### config.mk
export PLATFORM = asap7
export DESIGN_NAME = bwt_dram_req_arbiter
export DESIGN_NICKNAME = d
export VERILOG_FILES = /design/src/rtl/bwt_dram_req_arbiter.sv
export SDC_FILE = /design/constraint.sdc
export NUM_CORES = 1
export LEC_CHECK = 0
export BUFFER_PORTS_ARGS = -buffer_cell BUFx2_ASAP7_75t_R
export CAP_MARGIN = 20
export CORE_AREA = 1 1 62.7 62.9
export CORNER = BC
export DETAILED_ROUTE_END_ITERATION = 6
export DIE_AREA = 0 0 63.7 63.9
export PLACE_DENSITY = 0.4
export SLEW_MARGIN = 30
export SYNTH_ARGS = -nofsm -noshare
export SYNTH_HDL_FRONTEND = slang
export SYNTH_SLANG_ARGS = --single-unit
### constraint.sdc
# times in ps, capacitances in fF
create_clock -name Clk_32UI -period 5240 [get_ports Clk_32UI]
set_input_delay 262 -clock Clk_32UI [delete_from_list [all_inputs] [get_ports Clk_32UI]]
set_output_delay 262 -clock Clk_32UI [all_outputs]
set_load 0.5 [all_outputs]
### src/rtl/bwt_dram_req_arbiter.sv
// bwt_dram_req_arbiter: round-robin sharing of one occurrence-table DRAM port between BWT-extend lanes,
// with an in-order tag FIFO that routes each returned count bundle back to its issuing lane.
module bwt_dram_req_arbiter #(
    parameter int NUM_REQ         = 4,
    parameter int LANE_W          = 2,
    parameter int ADDR_W          = 32,
    parameter int RSP_W           = 768,
    parameter int MAX_OUTSTANDING = 8,
    parameter int CNT_W           = 4
) (
    input  logic                      Clk_32UI,
    input  logic                      reset_BWT_extend,
    input  logic [NUM_REQ-1:0]        req_valid,
    input  logic [NUM_REQ*ADDR_W-1:0] req_addr_k,
    input  logic [NUM_REQ*ADDR_W-1:0] req_addr_l,
    output logic [NUM_REQ-1:0]        req_ready,
    input  logic                      stall,
    output logic                      DRAM_valid,
    output logic [ADDR_W-1:0]         addr_k,
    output logic [ADDR_W-1:0]         addr_l,
    input  logic                      DRAM_get,
    input  logic [RSP_W-1:0]          rsp_data_in,
    output logic [NUM_REQ-1:0]        rsp_valid,
    output logic [RSP_W-1:0]          rsp_data,
    output logic [CNT_W-1:0]          outstanding,
    output logic                      rsp_err
);
    localparam int PTR_W = $clog2(MAX_OUTSTANDING);

    logic [LANE_W-1:0] ptr, grant, idx;
    logic              found, can_issue, accept, pop;
    logic [PTR_W-1:0]  wr_ptr, rd_ptr;
    logic [LANE_W-1:0] tag_mem [MAX_OUTSTANDING];

    always_comb begin
        grant = ptr;
        found = 1'b0;
        idx   = ptr;
        for (int i = 0; i < NUM_REQ; i++) begin
            idx = ptr + LANE_W'(i);
            if (!found && req_valid[idx]) begin
                found = 1'b1;
                grant = idx;
            end
        end
    end

    // Grants are held off during reset so nothing is accepted while state is being cleared
    assign can_issue = ~reset_BWT_extend & ~stall & (outstanding < CNT_W'(MAX_OUTSTANDING)) & |req_valid;
    assign accept    = can_issue & found;
    assign req_ready = accept ? NUM_REQ'(1) << grant : '0;
    assign pop       = DRAM_get & (outstanding != '0);

    always_ff @(posedge Clk_32UI)
        if (accept) tag_mem[wr_ptr] <= grant;

    always_ff @(posedge Clk_32UI or posedge reset_BWT_extend)
        if (reset_BWT_extend) begin
            ptr         <= '0;
            wr_ptr      <= '0;
            rd_ptr      <= '0;
            DRAM_valid  <= 1'b0;
            addr_k      <= '0;
            addr_l      <= '0;
            rsp_valid   <= '0;
            rsp_data    <= '0;
            outstanding <= '0;
            rsp_err     <= 1'b0;
        end else begin
            DRAM_valid  <= accept;
            rsp_valid   <= pop ? NUM_REQ'(1) << tag_mem[rd_ptr] : '0;
            outstanding <= outstanding + CNT_W'(accept) - CNT_W'(pop);
            if (accept) begin
                ptr    <= grant + LANE_W'(1);
                wr_ptr <= wr_ptr + PTR_W'(1);
                addr_k <= req_addr_k[grant*ADDR_W +: ADDR_W];
                addr_l <= req_addr_l[grant*ADDR_W +: ADDR_W];
            end
            if (pop) begin
                rd_ptr   <= rd_ptr + PTR_W'(1);
                rsp_data <= rsp_data_in;
            end
            if (DRAM_get && !pop) rsp_err <= 1'b1;
        end
endmodule

### asap7_excerpts/config.mk
# Excerpt of asap7/config.mk
# The design's config.mk overrides what is set with ?=.
export DONT_USE_CELLS          = *x1p*_ASAP7* *xp*_ASAP7*
export DONT_USE_CELLS          += SDF* ICG*
export PLACE_DENSITY ?= 0.60
export MIN_ROUTING_LAYER       ?= M2
export MIN_CLK_ROUTING_LAYER   ?= M4
export MAX_ROUTING_LAYER       ?= M7
### asap7_excerpts/tech.lef
# Excerpt of asap7/lef/asap7_tech_1x_201209.lef
LAYER M1
  TYPE ROUTING ;
  DIRECTION VERTICAL ;
  PITCH 0.036 ;
  WIDTH 0.018 ;
END M1
LAYER M2
  TYPE ROUTING ;
  DIRECTION HORIZONTAL ;
  WIDTH 0.018 ;
  PITCH 0.045 0.036 ;
END M2
LAYER M3
  TYPE ROUTING ;
  DIRECTION VERTICAL ;
  PITCH 0.036 ;
  WIDTH 0.018 ;
END M3
LAYER M4
  TYPE ROUTING ;
  DIRECTION HORIZONTAL ;
  PITCH 0.048 ;
  WIDTH 0.024 ;
END M4
LAYER M5
  TYPE ROUTING ;
  DIRECTION VERTICAL ;
  PITCH 0.048 ;
  WIDTH 0.024 ;
END M5
LAYER M6
  TYPE ROUTING ;
  DIRECTION HORIZONTAL ;
  PITCH 0.064 ;
  WIDTH 0.032 ;
END M6
LAYER M7
  TYPE ROUTING ;
  DIRECTION VERTICAL ;
  PITCH 0.064 ;
  WIDTH 0.032 ;
  TYPE ROUTING ;
  DIRECTION VERTICAL ;
END M7
# Excerpt of asap7/lef/asap7sc7p5t_28_R_1x_220121a.lef
SITE asap7sc7p5t
  CLASS CORE ;
  SIZE 0.054 BY 0.270 ;
END asap7sc7p5t
### asap7_excerpts/setRC.tcl
# Excerpt of asap7/setRC.tcl
# Resistance in kohm and capacitance in fF, per um of wire. Final timing uses extracted values instead.
set_layer_rc -layer M2 -resistance 4.62311E-02 -capacitance 1.84542E-01
set_layer_rc -layer M3 -resistance 3.63251E-02 -capacitance 1.53955E-01
set_layer_rc -layer M4 -resistance 2.03083E-02 -capacitance 1.89434E-01
set_layer_rc -layer M5 -resistance 1.93005E-02 -capacitance 1.71593E-01
set_layer_rc -layer M6 -resistance 1.18619E-02 -capacitance 1.76146E-01
set_layer_rc -layer M7 -resistance 1.25311E-02 -capacitance 1.47030E-01
set_wire_rc -signal -resistance 3.23151E-02 -capacitance 1.73323E-01
set_wire_rc -clock -resistance 5.13971E-02 -capacitance 1.44549E-01
### asap7_excerpts/cells.lib
/* Parts of the Liberty data used for synthesis and timing (excerpt, values as in the source).
   Cells: for some kinds of gate, the type with the most total area after synthesis (run 1). Some
   cells of the worst setup path after layout (run 1) are included. Some of that path's arcs have
   their delay table, with only the index points near the path's slews and loads. Units and nominal
   conditions, the same in each file, are given once. Other cells, attributes and tables are
   omitted. */
/* asap7/lib/NLDM/asap7sc7p5t_AO_RVT_FF_nldm_211120.lib.gz */
library (asap7sc7p5t_AO_RVT_FF_nldm_211120) {
  delay_model : table_lookup;
  capacitive_load_unit (1,ff);
  leakage_power_unit : "1pW";
  time_unit : "1ps";
  voltage_unit : "1V";
  nom_temperature : 0;
  nom_voltage : 0.77;
  operating_conditions (PVT_0P77V_0C) {
    process : 1;
    temperature : 0;
    voltage : 0.77;
  }
  cell (AO21x1_ASAP7_75t_R) {
    area : 0.08748;
    leakage_power () {
      value : 82.0151;
    }
    pin (Y) {
      direction : output;
      function : "(A1 * A2) + (B)";
      max_capacitance : 46.08;
    }
    pin (A1) {
      direction : input;
      capacitance : 0.620008;
    }
    pin (A2) {
      direction : input;
      capacitance : 0.634173;
    }
    pin (B) {
      direction : input;
      capacitance : 0.634463;
    }
  }
}
/* asap7/lib/NLDM/asap7sc7p5t_INVBUF_RVT_FF_nldm_220122.lib.gz */
library (asap7sc7p5t_INVBUF_RVT_FF_nldm_211120) {
  lu_table_template (delay_template_7x7_x1) {
    variable_1 : input_net_transition;
    variable_2 : total_output_net_capacitance;
  }
  cell (BUFx2_ASAP7_75t_R) {
    area : 0.0729;
    pin (Y) {
      direction : output;
      function : "A";
      max_capacitance : 92.16;
      timing () {
        related_pin : "A";
        timing_sense : positive_unate;
        timing_type : combinational;
        cell_rise (delay_template_7x7_x1) {
          index_1 ("5, 10, 20");
          index_2 ("2.88, 5.76, 11.52");
          values ( \
            "15.1458, 19.2469, 27.0069", \
            "16.6819, 20.7855, 28.5441", \
            "19.4002, 23.4934, 31.2509" \
          );
        }
        cell_fall (delay_template_7x7_x1) {
          index_1 ("20, 40");
          index_2 ("1.44, 2.88");
          values ( \
            "18.1586, 20.3794", \
            "22.9131, 25.2633" \
          );
        }
      }
    }
    pin (A) {
      direction : input;
      capacitance : 0.577042;
    }
  }
  cell (INVx1_ASAP7_75t_R) {
    area : 0.04374;
    leakage_power () {
      value : 32.6162;
    }
    pin (Y) {
      direction : output;
      function : "!A";
      max_capacitance : 46.08;
    }
    pin (A) {
      direction : input;
      capacitance : 0.683716;
    }
  }
}
/* asap7/lib/NLDM/asap7sc7p5t_OA_RVT_FF_nldm_211120.lib.gz */
library (asap7sc7p5t_OA_RVT_FF_nldm_211120) {
  cell (OA21x2_ASAP7_75t_R) {
    area : 0.10206;
    leakage_power () {
      value : 118.393;
    }
    pin (Y) {
      direction : output;
      function : "(A1 * B) + (A2 * B)";
      max_capacitance : 92.16;
    }
    pin (A1) {
      direction : input;
      capacitance : 0.618357;
    }
    pin (A2) {
      direction : input;
      capacitance : 0.64849;
    }
    pin (B) {
      direction : input;
      capacitance : 0.636321;
    }
  }
}
/* asap7/lib/NLDM/asap7sc7p5t_SIMPLE_RVT_FF_nldm_211120.lib.gz */
library (asap7sc7p5t_SIMPLE_RVT_FF_nldm_250407) {
  lu_table_template (delay_template_7x7) {
    variable_1 : input_net_transition;
    variable_2 : total_output_net_capacitance;
  }
  cell (NAND2x1_ASAP7_75t_R) {
    area : 0.08748;
    pin (Y) {
      direction : output;
      function : "(!A) + (!B)";
      max_capacitance : 46.08;
      timing () {
        related_pin : "B";
        timing_sense : negative_unate;
        timing_type : combinational;
        cell_rise (delay_template_7x7) {
          index_1 ("40, 80, 160, 320");
          index_2 ("5.76, 11.52");
          values ( \
            "31.8865, 47.2529", \
            "42.7136, 61.0688", \
            "58.0262, 82.2779", \
            "80.5217, 112.785" \
          );
        }
      }
    }
    pin (A) {
      direction : input;
      capacitance : 1.07898;
    }
    pin (B) {
      direction : input;
      capacitance : 1.08055;
    }
  }
  cell (NOR2x1_ASAP7_75t_R) {
    area : 0.08748;
    pin (Y) {
      direction : output;
      function : "(!A * !B)";
      max_capacitance : 46.08;
      timing () {
        related_pin : "A";
        timing_sense : negative_unate;
        timing_type : combinational;
        cell_fall (delay_template_7x7) {
          index_1 ("40, 80, 160");
          index_2 ("0.72, 1.44");
          values ( \
            "13.8616, 16.8677", \
            "18.0619, 21.9238", \
            "23.8376, 28.8276" \
          );
        }
      }
      timing () {
        related_pin : "B";
        timing_sense : negative_unate;
        timing_type : combinational;
        cell_fall (delay_template_7x7) {
          index_1 ("10, 20");
          index_2 ("1.44, 2.88");
          values ( \
            "9.07232, 12.5792", \
            "11.4265, 15.6103" \
          );
        }
      }
    }
    pin (A) {
      direction : input;
      capacitance : 1.08944;
    }
    pin (B) {
      direction : input;
      capacitance : 1.10419;
    }
  }
  cell (OR2x2_ASAP7_75t_R) {
    area : 0.08748;
    pin (Y) {
      direction : output;
      function : "(A) + (B)";
      max_capacitance : 92.16;
      timing () {
        related_pin : "A";
        timing_sense : positive_unate;
        timing_type : combinational;
        cell_rise (delay_template_7x7) {
          index_1 ("10, 20, 40");
          index_2 ("1.44, 2.88");
          values ( \
            "15.8444, 18.1936", \
            "18.7859, 21.135", \
            "23.0483, 25.4439" \
          );
        }
      }
    }
    pin (A) {
      direction : input;
      capacitance : 0.574119;
    }
    pin (B) {
      direction : input;
      capacitance : 0.572042;
    }
  }
}
/* asap7/lib/NLDM/asap7sc7p5t_SEQ_RVT_FF_nldm_220123.lib */
library (asap7sc7p5t_SEQ_RVT_FF_nldm_220123) {
  cell (DFFASRHQNx1_ASAP7_75t_R) {
    area : 0.37908;
    leakage_power () {
      value : 190.671;
    }
    pin (QN) {
      direction : output;
      function : "IQN";
      max_capacitance : 46.08;
    }
    pin (CLK) {
      direction : input;
      capacitance : 0.503152;
    }
    pin (D) {
      direction : input;
      capacitance : 0.623429;
    }
    pin (RESETN) {
      direction : input;
      capacitance : 0.802909;
    }
    pin (SETN) {
      direction : input;
      capacitance : 1.16446;
    }
    ff (IQN,IQNN) {
      clear : "!SETN";
      clocked_on : "CLK";
      next_state : "!D";
      preset : "!RESETN";
    }
  }
}
The excerpt's cells in the synthesized netlist (run 1)
Instances and area: DFFASRHQNx1 (count 850, area of all instances 322.218 sq um); AO21x1 (count 1034, area of all instances 90.454 sq um); OA21x2 (count 779, area of all instances 79.505 sq um); INVx1 (count 861, area of all instances 37.660 sq um); BUFx2 (count 312, area of all instances 22.745 sq um); NAND2x1 (count 23, area of all instances 2.012 sq um); NOR2x1 (count 16, area of all instances 1.400 sq um); OR2x2 (count 4, area of all instances 0.350 sq um); other types (21) (count 301, area of all instances 34.015 sq um); all cells (count 4180, area of all instances 590.359 sq um).

Worst setup path after layout (run 1), arc by arc
Loads are pin plus wire capacitance. Wire resistance can move a delay away from a plain table lookup.

Path type: input to output. Input arrival: 262.0 ps.

Arcs: BUFx2 (timing arc A->Y, edges rise->rise, wire delay to the input 0.1 ps, input transition 0.2 ps, fanout 5, load 5.29 fF, arc delay 16.8 ps); OR2x2 (timing arc A->Y, edges rise->rise, wire delay to the input 0.7 ps, input transition 19.6 ps, fanout 2, load 2.66 fF, arc delay 20.6 ps); NOR2x1 (timing arc B->Y, edges rise->fall, wire delay to the input 0.2 ps, input transition 11.6 ps, fanout 2, load 2.23 fF, arc delay 11.3 ps); OA22x2 (timing arc A2->Y, edges fall->fall, wire delay to the input 0.1 ps, input transition 24.3 ps, fanout 53, load 42.50 fF, arc delay 61.8 ps); NAND2x1 (timing arc B->Y, edges fall->rise, wire delay to the input 1.8 ps, input transition 124.7 ps, fanout 7, load 8.59 fF, arc delay 61.5 ps); NOR2x1 (timing arc A->Y, edges rise->fall, wire delay to the input 0.9 ps, input transition 86.9 ps, fanout 1, load 1.15 fF, arc delay 20.9 ps); BUFx2 (timing arc A->Y, edges fall->fall, wire delay to the input 0.2 ps, input transition 23.6 ps, fanout 1, load 1.33 fF, arc delay 18.8 ps).

Arrival: 477.9 ps. Data required time: 4978.0 ps. Slack: 4500.1 ps.

==> reports/metrics.yaml, run 1 <==
worst_setup_path:
  required_ps: 4978
  crit_arrival_ps: 478
  worst_path_largest_cell_delay_ps: 62
  slowest_stage: "OA22x2"
  cp_cell_sequence: "BUFx2 -> OR2x2 -> NOR2x1 -> OA22x2 -> NAND2x1 -> NOR2x1 -> BUFx2"
  cp-start-kind: "input pin"
  crit_path_end_kind: "output port"
  crit_fanout: 53
  worst-setup-path-type: "input pin to output port"
logic_synthesis:
  yosysSeqAreaShare: 0.554
  synth.distinct_cells: 29
  avgSynthCellArea_um2: 0.141
  ys_seq_elements: 866
  syn_area_um2: 590
  ys_warn_count: 1
  ys.flop_type: "DFFASRHQNx1"
  synth_cells: 4180
  synthArstFlopShare: 0.982
status:
  outcome: "finished clean"
finish:
  layout-drive-gt1-share: 0.434
  antennaDiodeCount: 0
  area_delta_synth_final_pct: 35.2
  final_common_cell: "BUFx2"
  fillerInstances: 16800
  nNetsFinal: 7717
  mostFrequentLayoutCells: "BUFx2 (1881), AO21x1 (1034), INVx1 (860)"
route:
  m4_length_um: 5850
  drcViolationCount: 0
  drtPass1Iterations: 5
  drtIter0Drc: 1049
  wl_um: 33500
  wl_m2_um: 10100
  wl_per_cell_um: 4.52
  ant_nets: 0
  vias: 52700
  vias_per_cell: 7.11
  m3_length_um: 12400
grt:
  grt_max_degree: 143
  grt_pass1_vias: 46000
  grt-ovfl-total: 0
  grt.total_usage: 0.0941
  grt_first_pass_wirelength_um: 42700
floorplanning:
  core_um2: 3800
  initial_core_util: 0.156
  ios: 1878
  num_rows: 228
  design.die.area_um2: 4070
  die_x_um: 63.7
  die_y_um: 63.9
timing:
  setup-tns-final_ps: 0
  finalCritPeriodShare: 0.141
  min_period_ps: 740
  fin_worst_skew_ps: 13.4
  tightest_slew_ps: 266
  layout_setup_ws_ps: 4500
  report.final.setup_viol: 0
  rsz0062_at_grt: "no"
  slew_headroom: 0.169
  fmax_ghz: 1.35
  maxSlewViolCount: 0
  hold_viol: 0
clock_tree:
  tritoncts.num_buffers: 54
  clk_pin_slew_worst_paths_ps: 13
  cts-hold-fix-buffers: 0
  cts_sinks: 866
  cts_buffer_depth: 3
  post_cts_resized: 0
  cts_tree: "done"
  cts_setup_buffers: 0
  clock_latency_ps: 92
  h-tree-depth: 2
  cts-root-buf: "BUFx16f"
place:
  gp_congestion: 0.619
  pre_cts_ws_ps: 4500
  hpwl_um: 27300
  io_buffers: 1877
min_path:
  hold_path_class: "flop to flop"
pwr:
  p_leak_nw: 376
  ir_worst_vdd_uv: 418
  power_density_nw_per_um2: 1080
job:
  maxCapViolCount: 0
-- flip-flops by register name, indices dropped and copies added, names as in the netlist --
signal and count:
rsp_valid 4, addr_k 32, DRAM_valid 1, rsp_err 1
wr_ptr 3, outstanding 4, rsp_data 768, addr_l 32
ptr 2, rd_ptr 3, tag_mem 16
-- worst paths after layout --
check,start,cells after the start,to,slack (ps)
max in group asynchronous,reset_BWT_extend,5,rsp_data[669]$_DFFE_PP0P_,4760
worst max-delay path,req_valid[2],7,req_ready[3],4500
worst min register to register,rsp_err$_DFFE_PP0P_,1,rsp_err$_DFFE_PP0P_,38
min in group asynchronous,reset_BWT_extend,2,ptr[0]$_DFFE_PP0P_,181
worst max register to register,outstanding[1]$_DFF_PP0_,8,rsp_data[383]$_DFFE_PP0P_,4646
worst min-delay path,rsp_err$_DFFE_PP0P_,1,rsp_err$_DFFE_PP0P_,38
-- layout make-up --
class / instances / area [um^2] / share of cell area
Timing Repair Buffer: 1941 / 147 / 0.184
Tie cell: 850 / 37.2 / 0.0466
Inverter: 862 / 37.7 / 0.0473
Clock buffer: 76 / 27.2 / 0.0341
Clock inverter: 19 / 2.92 / 0.00365
Sequential cell: 866 / 327 / 0.410
Tap cell: 686 / 20.0 / 0.0251
Multi-Input combinational cell: 2109 / 199 / 0.250
-- cells in the mapped netlist, types with 2 or more instances --
cell,number,area (um^2)
DFFHQNx1,16,4.67
OR2x2,4,0.350
OA211x2,73,8.51
AND3x1,2,0.175
BUFx12f,5,1.31
BUFx2,312,22.7
AOI21x1,2,0.233
OR4x1,8,0.816
OA21x2,779,79.5
AO21x1,1034,90.5
INVx1,861,37.7
OAI21x1,4,0.467
NOR2x1,16,1.40
DFFASRHQNx1,850,322
AND2x2,9,0.787
NAND2x1,23,2.01
BUFx6f,2,0.292
XNOR2x2,9,1.44
AND4x1,2,0.204
BUFx3,23,2.01
OR3x1,138,12.1
-- metal layers --
layer / global-route usage / part of all wire / vias to the layer above
M1: - / - / 17700
M2: 0.163 / 0.30 / 29500
M3: 0.149 / 0.37 / 4049
M4: 0.0802 / 0.17 / 1339
M5: 0.0835 / 0.15 / 46
M6: 0.00118 / 0.0015 / 14
M7: 0 / 0.00033 / -
-- per-stage QoR --
stage | util | instances | instance area [um^2] | power (mW) | hold slack (ps)
after global placement | 0.201 | 7300 | 764 | 0.602 | 37.2
after CTS | 0.209 | 7395 | 794 | 0.867 | 37.9
after floorplan | - | 5029 | 627 | 0.513 | 35.8
final | 0.210 | 7409 | 798 | 0.859 | 37.6
after global routing | 0.210 | 7409 | 798 | 0.890 | 40.1
after detailed placement | 0.201 | 7300 | 764 | 0.602 | 37.7
-- power by group --
group	switching [mW]	leakage (nW)	internal [mW]
logic	0.142	240	0.146
clock network	0.104	29.5	0.159
registers	0.0184	106	0.289
-- logic make-up (layout without fill, tap and decap cells) --
| kind of cell | Yosys count | after routing | share of synthesized area |
|---|---|---|---|
| flops | 866 | 866 | 0.554 |
| other cells | 1 | 850 | 0.0000741 |
| fa+ha+maj | 1 | 1 | 0.000346 |
| compound gates | 1896 | 1896 | 0.304 |
| xor+xnor | 9 | 9 | 0.00244 |
| buf+inv | 1204 | 2898 | 0.109 |
| simple gates | 203 | 203 | 0.0304 |
-- critical path: cells and delay by family --
| family | cells | cell delay [ps] |
|---|---|---|
| and+or+nand+nor | 4 | 114 |
| AOI/OAI and AO/OA | 1 | 62 |
| buffers and inverters | 2 | 36 |
Power figures use the tool's default switching activity.
==> inputs of run 2 (changes only) <==
- CORE_AREA: 1 1 62.7 62.9 -> 1 1 63.2 63.4
- DIE_AREA: 0 0 63.7 63.9 -> 0 0 64.2 64.4
- clock period: 5240 -> 730 ps (I/O delays scaled with it)
==> reports/metrics.yaml, run 2 (synthesized netlist as in run 1, its figures left out) <==
status:
  outcome: "finished clean"  # unchanged
worst_setup_path:
  reg2reg_from: "outstanding[1]$_DFF_PP0_"  # unchanged
  required_ps: 694  # was 4978 ps
  crit_path_end_kind: "output port"  # unchanged
  worst-setup-path-type: "flop to output port"  # was input pin to output port
  cp-start-kind: "flop"  # was input pin
  crit_fanout: 56  # was 53
  startpoint: "ptr[1]$_DFFE_PP0P_"  # was req_valid[2]
  crit_arrival_ps: 398  # was 478 ps
finish:
  mostFrequentLayoutCells: "BUFx2 (5155), AO21x1 (1034), INVx1 (860)"  # was BUFx2 (1881), AO21x1 (1034), INVx1 (860)
  largest_register_ffs: 768  # unchanged
  reg.largest.list: "rsp_data (768), addr_k (32), addr_l (32)"  # unchanged
  antennaDiodeCount: 0  # unchanged
  largest_register: "rsp_data"  # unchanged
  area_delta_synth_final_pct: 76.2  # was 35.2%
  layout-drive-gt1-share: 0.620  # was 0.434
  final_common_cell: "BUFx2"  # unchanged
  nNetsFinal: 11000  # was 7717
route:
  drcViolationCount: 0  # unchanged
  vias: 68500  # was 52700
  drtPass1Iterations: 4  # was 5
  ant_nets: 0  # unchanged
  drtIter0Drc: 1124  # was 1049
  wl_m2_um: 10800  # was 10100 um
  m3_length_um: 15700  # was 12400 um
  m4_length_um: 5580  # was 5850 um
  wl_um: 35200  # was 33500 um
  wl_per_cell_um: 3.29  # was 4.52 um
  vias_per_cell: 6.40  # was 7.11
timing:
  tightest_slew_ps: 262  # was 266 ps
  min_period_ps: 434
  finalCritPeriodShare: 0.595
  layout_setup_ws_ps: 296  # was 4500 ps
  setup-tns-final_ps: 0  # unchanged
  rsz0062_at_grt: "no"  # unchanged
  hold_viol: 0  # unchanged
  fin_worst_skew_ps: 13.8  # was 13.4 ps
  slew_headroom: 0.182  # was 0.169
  report.final.setup_viol: 0  # unchanged
  hold_slack_ps: 0.380  # was 37.6 ps
  maxSlewViolCount: 0  # unchanged
  fmax_ghz: 2.30
floorplanning:
  initial_core_util: 0.153  # was 0.156
  num_rows: 230  # was 228
  ios: 1878  # unchanged
  die_y_um: 64.4  # was 63.9 um
  die_x_um: 64.2  # was 63.7 um
  design.die.area_um2: 4130  # was 4070 um^2
  core_um2: 3860  # was 3800 um^2
clock_tree:
  cts-root-buf: "BUFx16f"  # unchanged
  cts_setup_buffers: 0  # unchanged
  clock_latency_ps: 92  # about the same
  tritoncts.num_buffers: 54  # unchanged
  h-tree-depth: 2  # unchanged
  clk_pin_slew_worst_paths_ps: 17  # was 13 ps
  cts_tree: "done"  # unchanged
  cts_buffer_depth: 3  # unchanged
  cts_sinks: 866  # unchanged
place:
  hpwl_um: 27200  # was 27300 um
  pre_cts_ws_ps: 382  # was 4500 ps
  io_buffers: 1877  # unchanged
  gp_congestion: 0.634  # was 0.619
grt:
  grt-ovfl-total: 0  # unchanged
  grt_first_pass_wirelength_um: 44300  # was 42700 um
  grt_pass1_vias: 53600  # was 46000
  grt_max_degree: 137  # was 143
  grt.total_usage: 0.0944  # was 0.0941
job:
  maxCapViolCount: 0  # unchanged
min_path:
  hold_path_class: "input pin to flop"  # was flop to flop
  hp-start: "rsp_data_in[535]"  # was rsp_err$_DFFE_PP0P_
pwr:
  p_leak_nw: 531  # was 376 nW
  ir_worst_vdd_uv: 2760  # was 418 uV
  power_density_nw_per_um2: 6600  # was 1080 nW/um^2
  power.total_mw: 6.87  # was 859 uW
[run 2: cell count changes in the layout (fill, tap and decap cells not counted), moves of 2 or more]
cell     delta
BUFx12      +2
BUFx2    +3274
BUFx4f      +2
INVx3       -2
BUFx6f     +10
INVx4       +4
BUFx8       -3
BUFx16f     +4
[run 2: final timing paths]
check	slack, ps	cells past startpoint	end
hold reg to reg	38	1	rsp_err$_DFFE_PP0P_
setup reg to reg	315	8	rsp_data[755]$_DFFE_PP0P_
hold / removal	0.4	5	rsp_data[535]$_DFFE_PP0P_
min in group asynchronous	46	9	addr_k[17]$_DFFE_PP0P_
max in group asynchronous	420	13	rsp_data[161]$_DFFE_PP0P_
setup / recovery	296	7	req_ready[2]
[run 2: through the flow]
step	cells	area [um^2]	util
4_1_cts	8905	905	0.234
3_5_place_dp	7317	766	0.198
5_1_grt	10700	1040	0.270
3_3_place_gp	7313	765	0.198
6_report	10700	1040	0.270
2_1_floorplan	5029	628	-
[run 2: area by class of cell]
| class | count | area, um^2 |
|---|---|---|
| tap | 692 | 20.2 |
| inverter | 862 | 37.9 |
| fill | 18300 | 2820 |
| clock inverter | 21 | 2.78 |
| tie | 850 | 37.2 |
| multi-input combinational | 2109 | 199 |
| timing repair buffer | 5225 | 388 |
| sequential | 866 | 327 |
| clock buffer | 81 | 28.0 |
[run 2: layer usage]
metal	global-route usage	share of wire	up-vias
M1	-	-	24200
M2	0.163	0.31	37400
M3	0.168	0.45	5430
M4	0.0799	0.16	1405
M5	0.0618	0.088	30
M6	0.000654	0.0012	8
M7	0	0	-
[run 2: worst max-delay path, cell delays in order, from the launching register on]
cell and delay, ps:
DFFASRHQNx1 68, OR3x1 30, OA211x2 29, AOI21x1 34, NAND2x2 28, BUFx3 42, NOR2x1 18, BUFx2 17
[run 2: what timing repair did]
item	in CTS	in global routing
endpoints found under the hold margin	968	828
hold buffers	1486	1785
resized for setup	0	0
[run 2: power by group]
group / switching, mW / internal [mW] / total (mW)
clock: 0.762 / 1.17 / 1.93
combinational: 1.21 / 1.51 / 2.73
sequential: 0.134 / 2.07 / 2.21
==> inputs of run 3 (changes only) <==
- clock period: 730 -> 400 ps (I/O delays scaled with it)
==> reports/metrics.yaml, run 3 (synthesized netlist as in run 1, its figures left out) <==
status:
  outcome: "finished with violations"  # was finished clean
  violations: "negative hold slack"
place:
  io_buffers: 1877  # unchanged
  hpwl_um: 27500  # was 27200 um
  pre_cts_ws_ps: 79.0  # was 382 ps
  dpl_cell_area_um2: 772  # was 766 um^2
  gp_congestion: 0.628  # was 0.634
  dp_cells: 7375  # was 7317
floorplanning:
  die_x_um: 64.2  # unchanged
  num_rows: 230  # unchanged
  ios: 1878  # unchanged
  die_y_um: 64.4  # unchanged
  core_um2: 3860  # unchanged
  initial_core_util: 0.153  # unchanged
  design.die.area_um2: 4130  # unchanged
grt:
  grt.total_usage: 0.0938  # was 0.0944
  grt-ovfl-total: 0  # unchanged
  grt_pass1_vias: 53800  # was 53600
  grt_first_pass_wirelength_um: 44100  # was 44300 um
  grt_max_degree: 101  # was 137
route:
  drtIter0Drc: 1426  # was 1124
  routed.top_layer: "M7"
  vias_per_cell: 6.31  # was 6.40
  ant_nets: 0  # unchanged
  wl_um: 34900  # was 35200 um
  wl_per_cell_um: 3.24  # was 3.29 um
  drtPass1Iterations: 4  # unchanged
  vias: 68000  # was 68500
  m3_length_um: 15400  # was 15700 um
  m4_length_um: 5710  # was 5580 um
  drcViolationCount: 0  # unchanged
  wl_m2_um: 10500  # was 10800 um
pwr:
  p_sw_mw: 3.88  # was 2.11 mW
  power_density_nw_per_um2: 12000  # was 6600 nW/um^2
  p_comb_frac: 0.399  # was 0.397
  intPower_mw: 8.68  # was 4.76 mW
  clockPowerShare: 0.281  # was 0.282
  seq_power_share: 0.320  # was 0.321
  p_leak_nw: 535  # was 531 nW
  switching_share: 0.309  # was 0.307
  ir_worst_vdd_uv: 5340  # was 2760 uV
job:
  maxCapViolCount: 0  # unchanged
worst_setup_path:
  worst-setup-path-type: "flop to output port"  # unchanged
  worst_path_largest_cell_delay_ps: 54  # was 68 ps
  crit_path_end_kind: "output port"  # unchanged
  crit_arrival_ps: 350  # was 398 ps
  slowest_stage: "DFFASRHQNx1"  # unchanged
  cp.buffers_inverters: 2  # unchanged
  cp_cell_sequence: "OR3x1 -> OA211x2 -> AOI21x1 -> NAND2x2 -> BUFx3 -> NOR2x1 -> BUFx2"  # unchanged
  reg2reg_from: "ptr[1]$_DFFE_PP0P_"  # was outstanding[1]$_DFF_PP0_
  r2r_setup_slack_ps: 69  # was 315 ps
  endpoint: "req_ready[2]"  # unchanged
  cpLargestDelayFamily: "simple AND/OR/NAND/NOR gates"  # unchanged
  r2r_end: "addr_l[13]$_DFFE_PP0P_"  # was rsp_data[755]$_DFFE_PP0P_
  startpoint: "ptr[1]$_DFFE_PP0P_"  # unchanged
  required_ps: 380  # was 694 ps
  cp-start-kind: "flop"  # unchanged
  cp_num_cells: 7  # unchanged
  r2r_cells: 9  # was 8
  crit_fanout: 25  # was 56
timing:
  fmax_ghz: 2.70
  fin_worst_skew_ps: 18.2  # was 13.8 ps
  rsz0062_at_grt: "no"  # unchanged
  hold_slack_ps: -18.0  # was 0.380 ps
  tightest_slew_ps: 219  # was 262 ps
  maxSlewViolCount: 0  # unchanged
  setup-tns-final_ps: 0  # unchanged
  report.final.setup_viol: 0  # unchanged
  hold_viol: 600  # was 0
  slew_headroom: 0.317  # was 0.182
  layout_setup_ws_ps: 29.8  # was 296 ps
  min_period_ps: 370
  finalCritPeriodShare: 0.925
clock_tree:
  cts-root-buf: "BUFx16f"  # unchanged
  post_cts_resized: 0  # unchanged
  cts_sinks: 866  # unchanged
  cts_buffer_depth: 3  # unchanged
  h-tree-depth: 2  # unchanged
  clk_pin_slew_worst_paths_ps: 22  # was 17 ps
  clock_latency_ps: 95  # was 92 ps
  cts_tree: "done"  # unchanged
  tritoncts.num_buffers: 54  # unchanged
finish:
  layout.cells.non_filler: 10800  # was 10700
  layout-drive-gt1-share: 0.623  # was 0.620
  largest_register: "rsp_data"  # unchanged
  reg.largest.list: "rsp_data (768), addr_k (32), addr_l (32)"  # unchanged
  antennaDiodeCount: 0  # unchanged
  mostFrequentLayoutCells: "BUFx2 (5178), AO21x1 (1034), INVx1 (860)"  # was BUFx2 (5155), AO21x1 (1034), INVx1 (860)
  final_cell_area_um2: 1050  # was 1040 um^2
  nNetsFinal: 11100  # was 11000
  final_common_cell: "BUFx2"  # unchanged
  largest_register_ffs: 768  # unchanged
  area_delta_synth_final_pct: 77.1  # was 76.2%
min_path:
  hold_path_class: "input pin to flop"  # unchanged
==> run 3: changes by cell type in the layout (fill, tap and decap cells not counted), moves of 2 or more <==
cell,delta
BUFx2,+23
BUFx3,+45
INVx4,-2
INVx3,+4
BUFx6f,+13
BUFx16f,-10
==> run 3: worst min path at each step <==
stage	cells after the start	slack [ps]	endpoint	start
after floorplan	1	25	rsp_data[0]$_DFFE_PP0P_	rsp_data_in[0]
after global placement	2	36	rsp_data[458]$_DFFE_PP0P_	rsp_data_in[458]
after detailed placement	2	36	rsp_data[691]$_DFFE_PP0P_	rsp_data_in[691]
after CTS	2	-74	rsp_data[537]$_DFFE_PP0P_	rsp_data_in[537]
after global routing	5	-29	rsp_data[246]$_DFFE_PP0P_	rsp_data_in[246]
final	5	-18	rsp_data[637]$_DFFE_PP0P_	rsp_data_in[637]
==> run 3: power groups by stage <==
stage	registers (mW)	logic (mW)	clock network [mW]
3_3_place_gp	4.10	3.84	0
5_1_grt	4.05	5.28	3.67
3_5_place_dp	4.09	3.85	0
4_1_cts	4.02	4.39	3.57
2_1_floorplan	4.09	2.40	0
6_report	4.02	5.01	3.52
==> run 3: worst reg2reg max path: cells and delay by family (launching register included) <==
kind | cells | stage delay [ps]
compound gates | 4 | 143
buf+inv | 3 | 51
simple gates | 2 | 55
flops | 1 | 54
==> run 3: routing by layer <==
layer  up-vias  global-route usage
M1       24400                   -
M2       37100               0.163
M3        5152               0.164
M4        1327              0.0796
M5          22              0.0634
M6          14             0.00116
M7           -                   0
==> run 3: cell type report <==
cell class              instances  area, um^2
fillers                     18500        2810
repair buffers               5299         393
flip-flops and latches        866         327
multi-input cells            2109         199
inverters                     862        38.1
tie cells                     850        37.2
clock buffers                  76        27.4
well taps                     692        20.2
clock inverters                26        3.85
==> run 3: through the flow <==
| step | total power [mW] | util |
|---|---|---|
| final | 12.6 | 0.271 |
| after detailed placement | 7.94 | 0.200 |
| after global placement | 7.94 | 0.200 |
| after CTS | 12.0 | 0.237 |
| after floorplan | 6.49 | - |
| after global routing | 13.0 | 0.271 |
==> run 3: repair_timing <==
action,4_1_cts,5_1_grt
setup buffers,2,0
endpoints found under the hold margin,1026,929
endpoints found under the setup margin,2,0
hold buffers,1497,1799
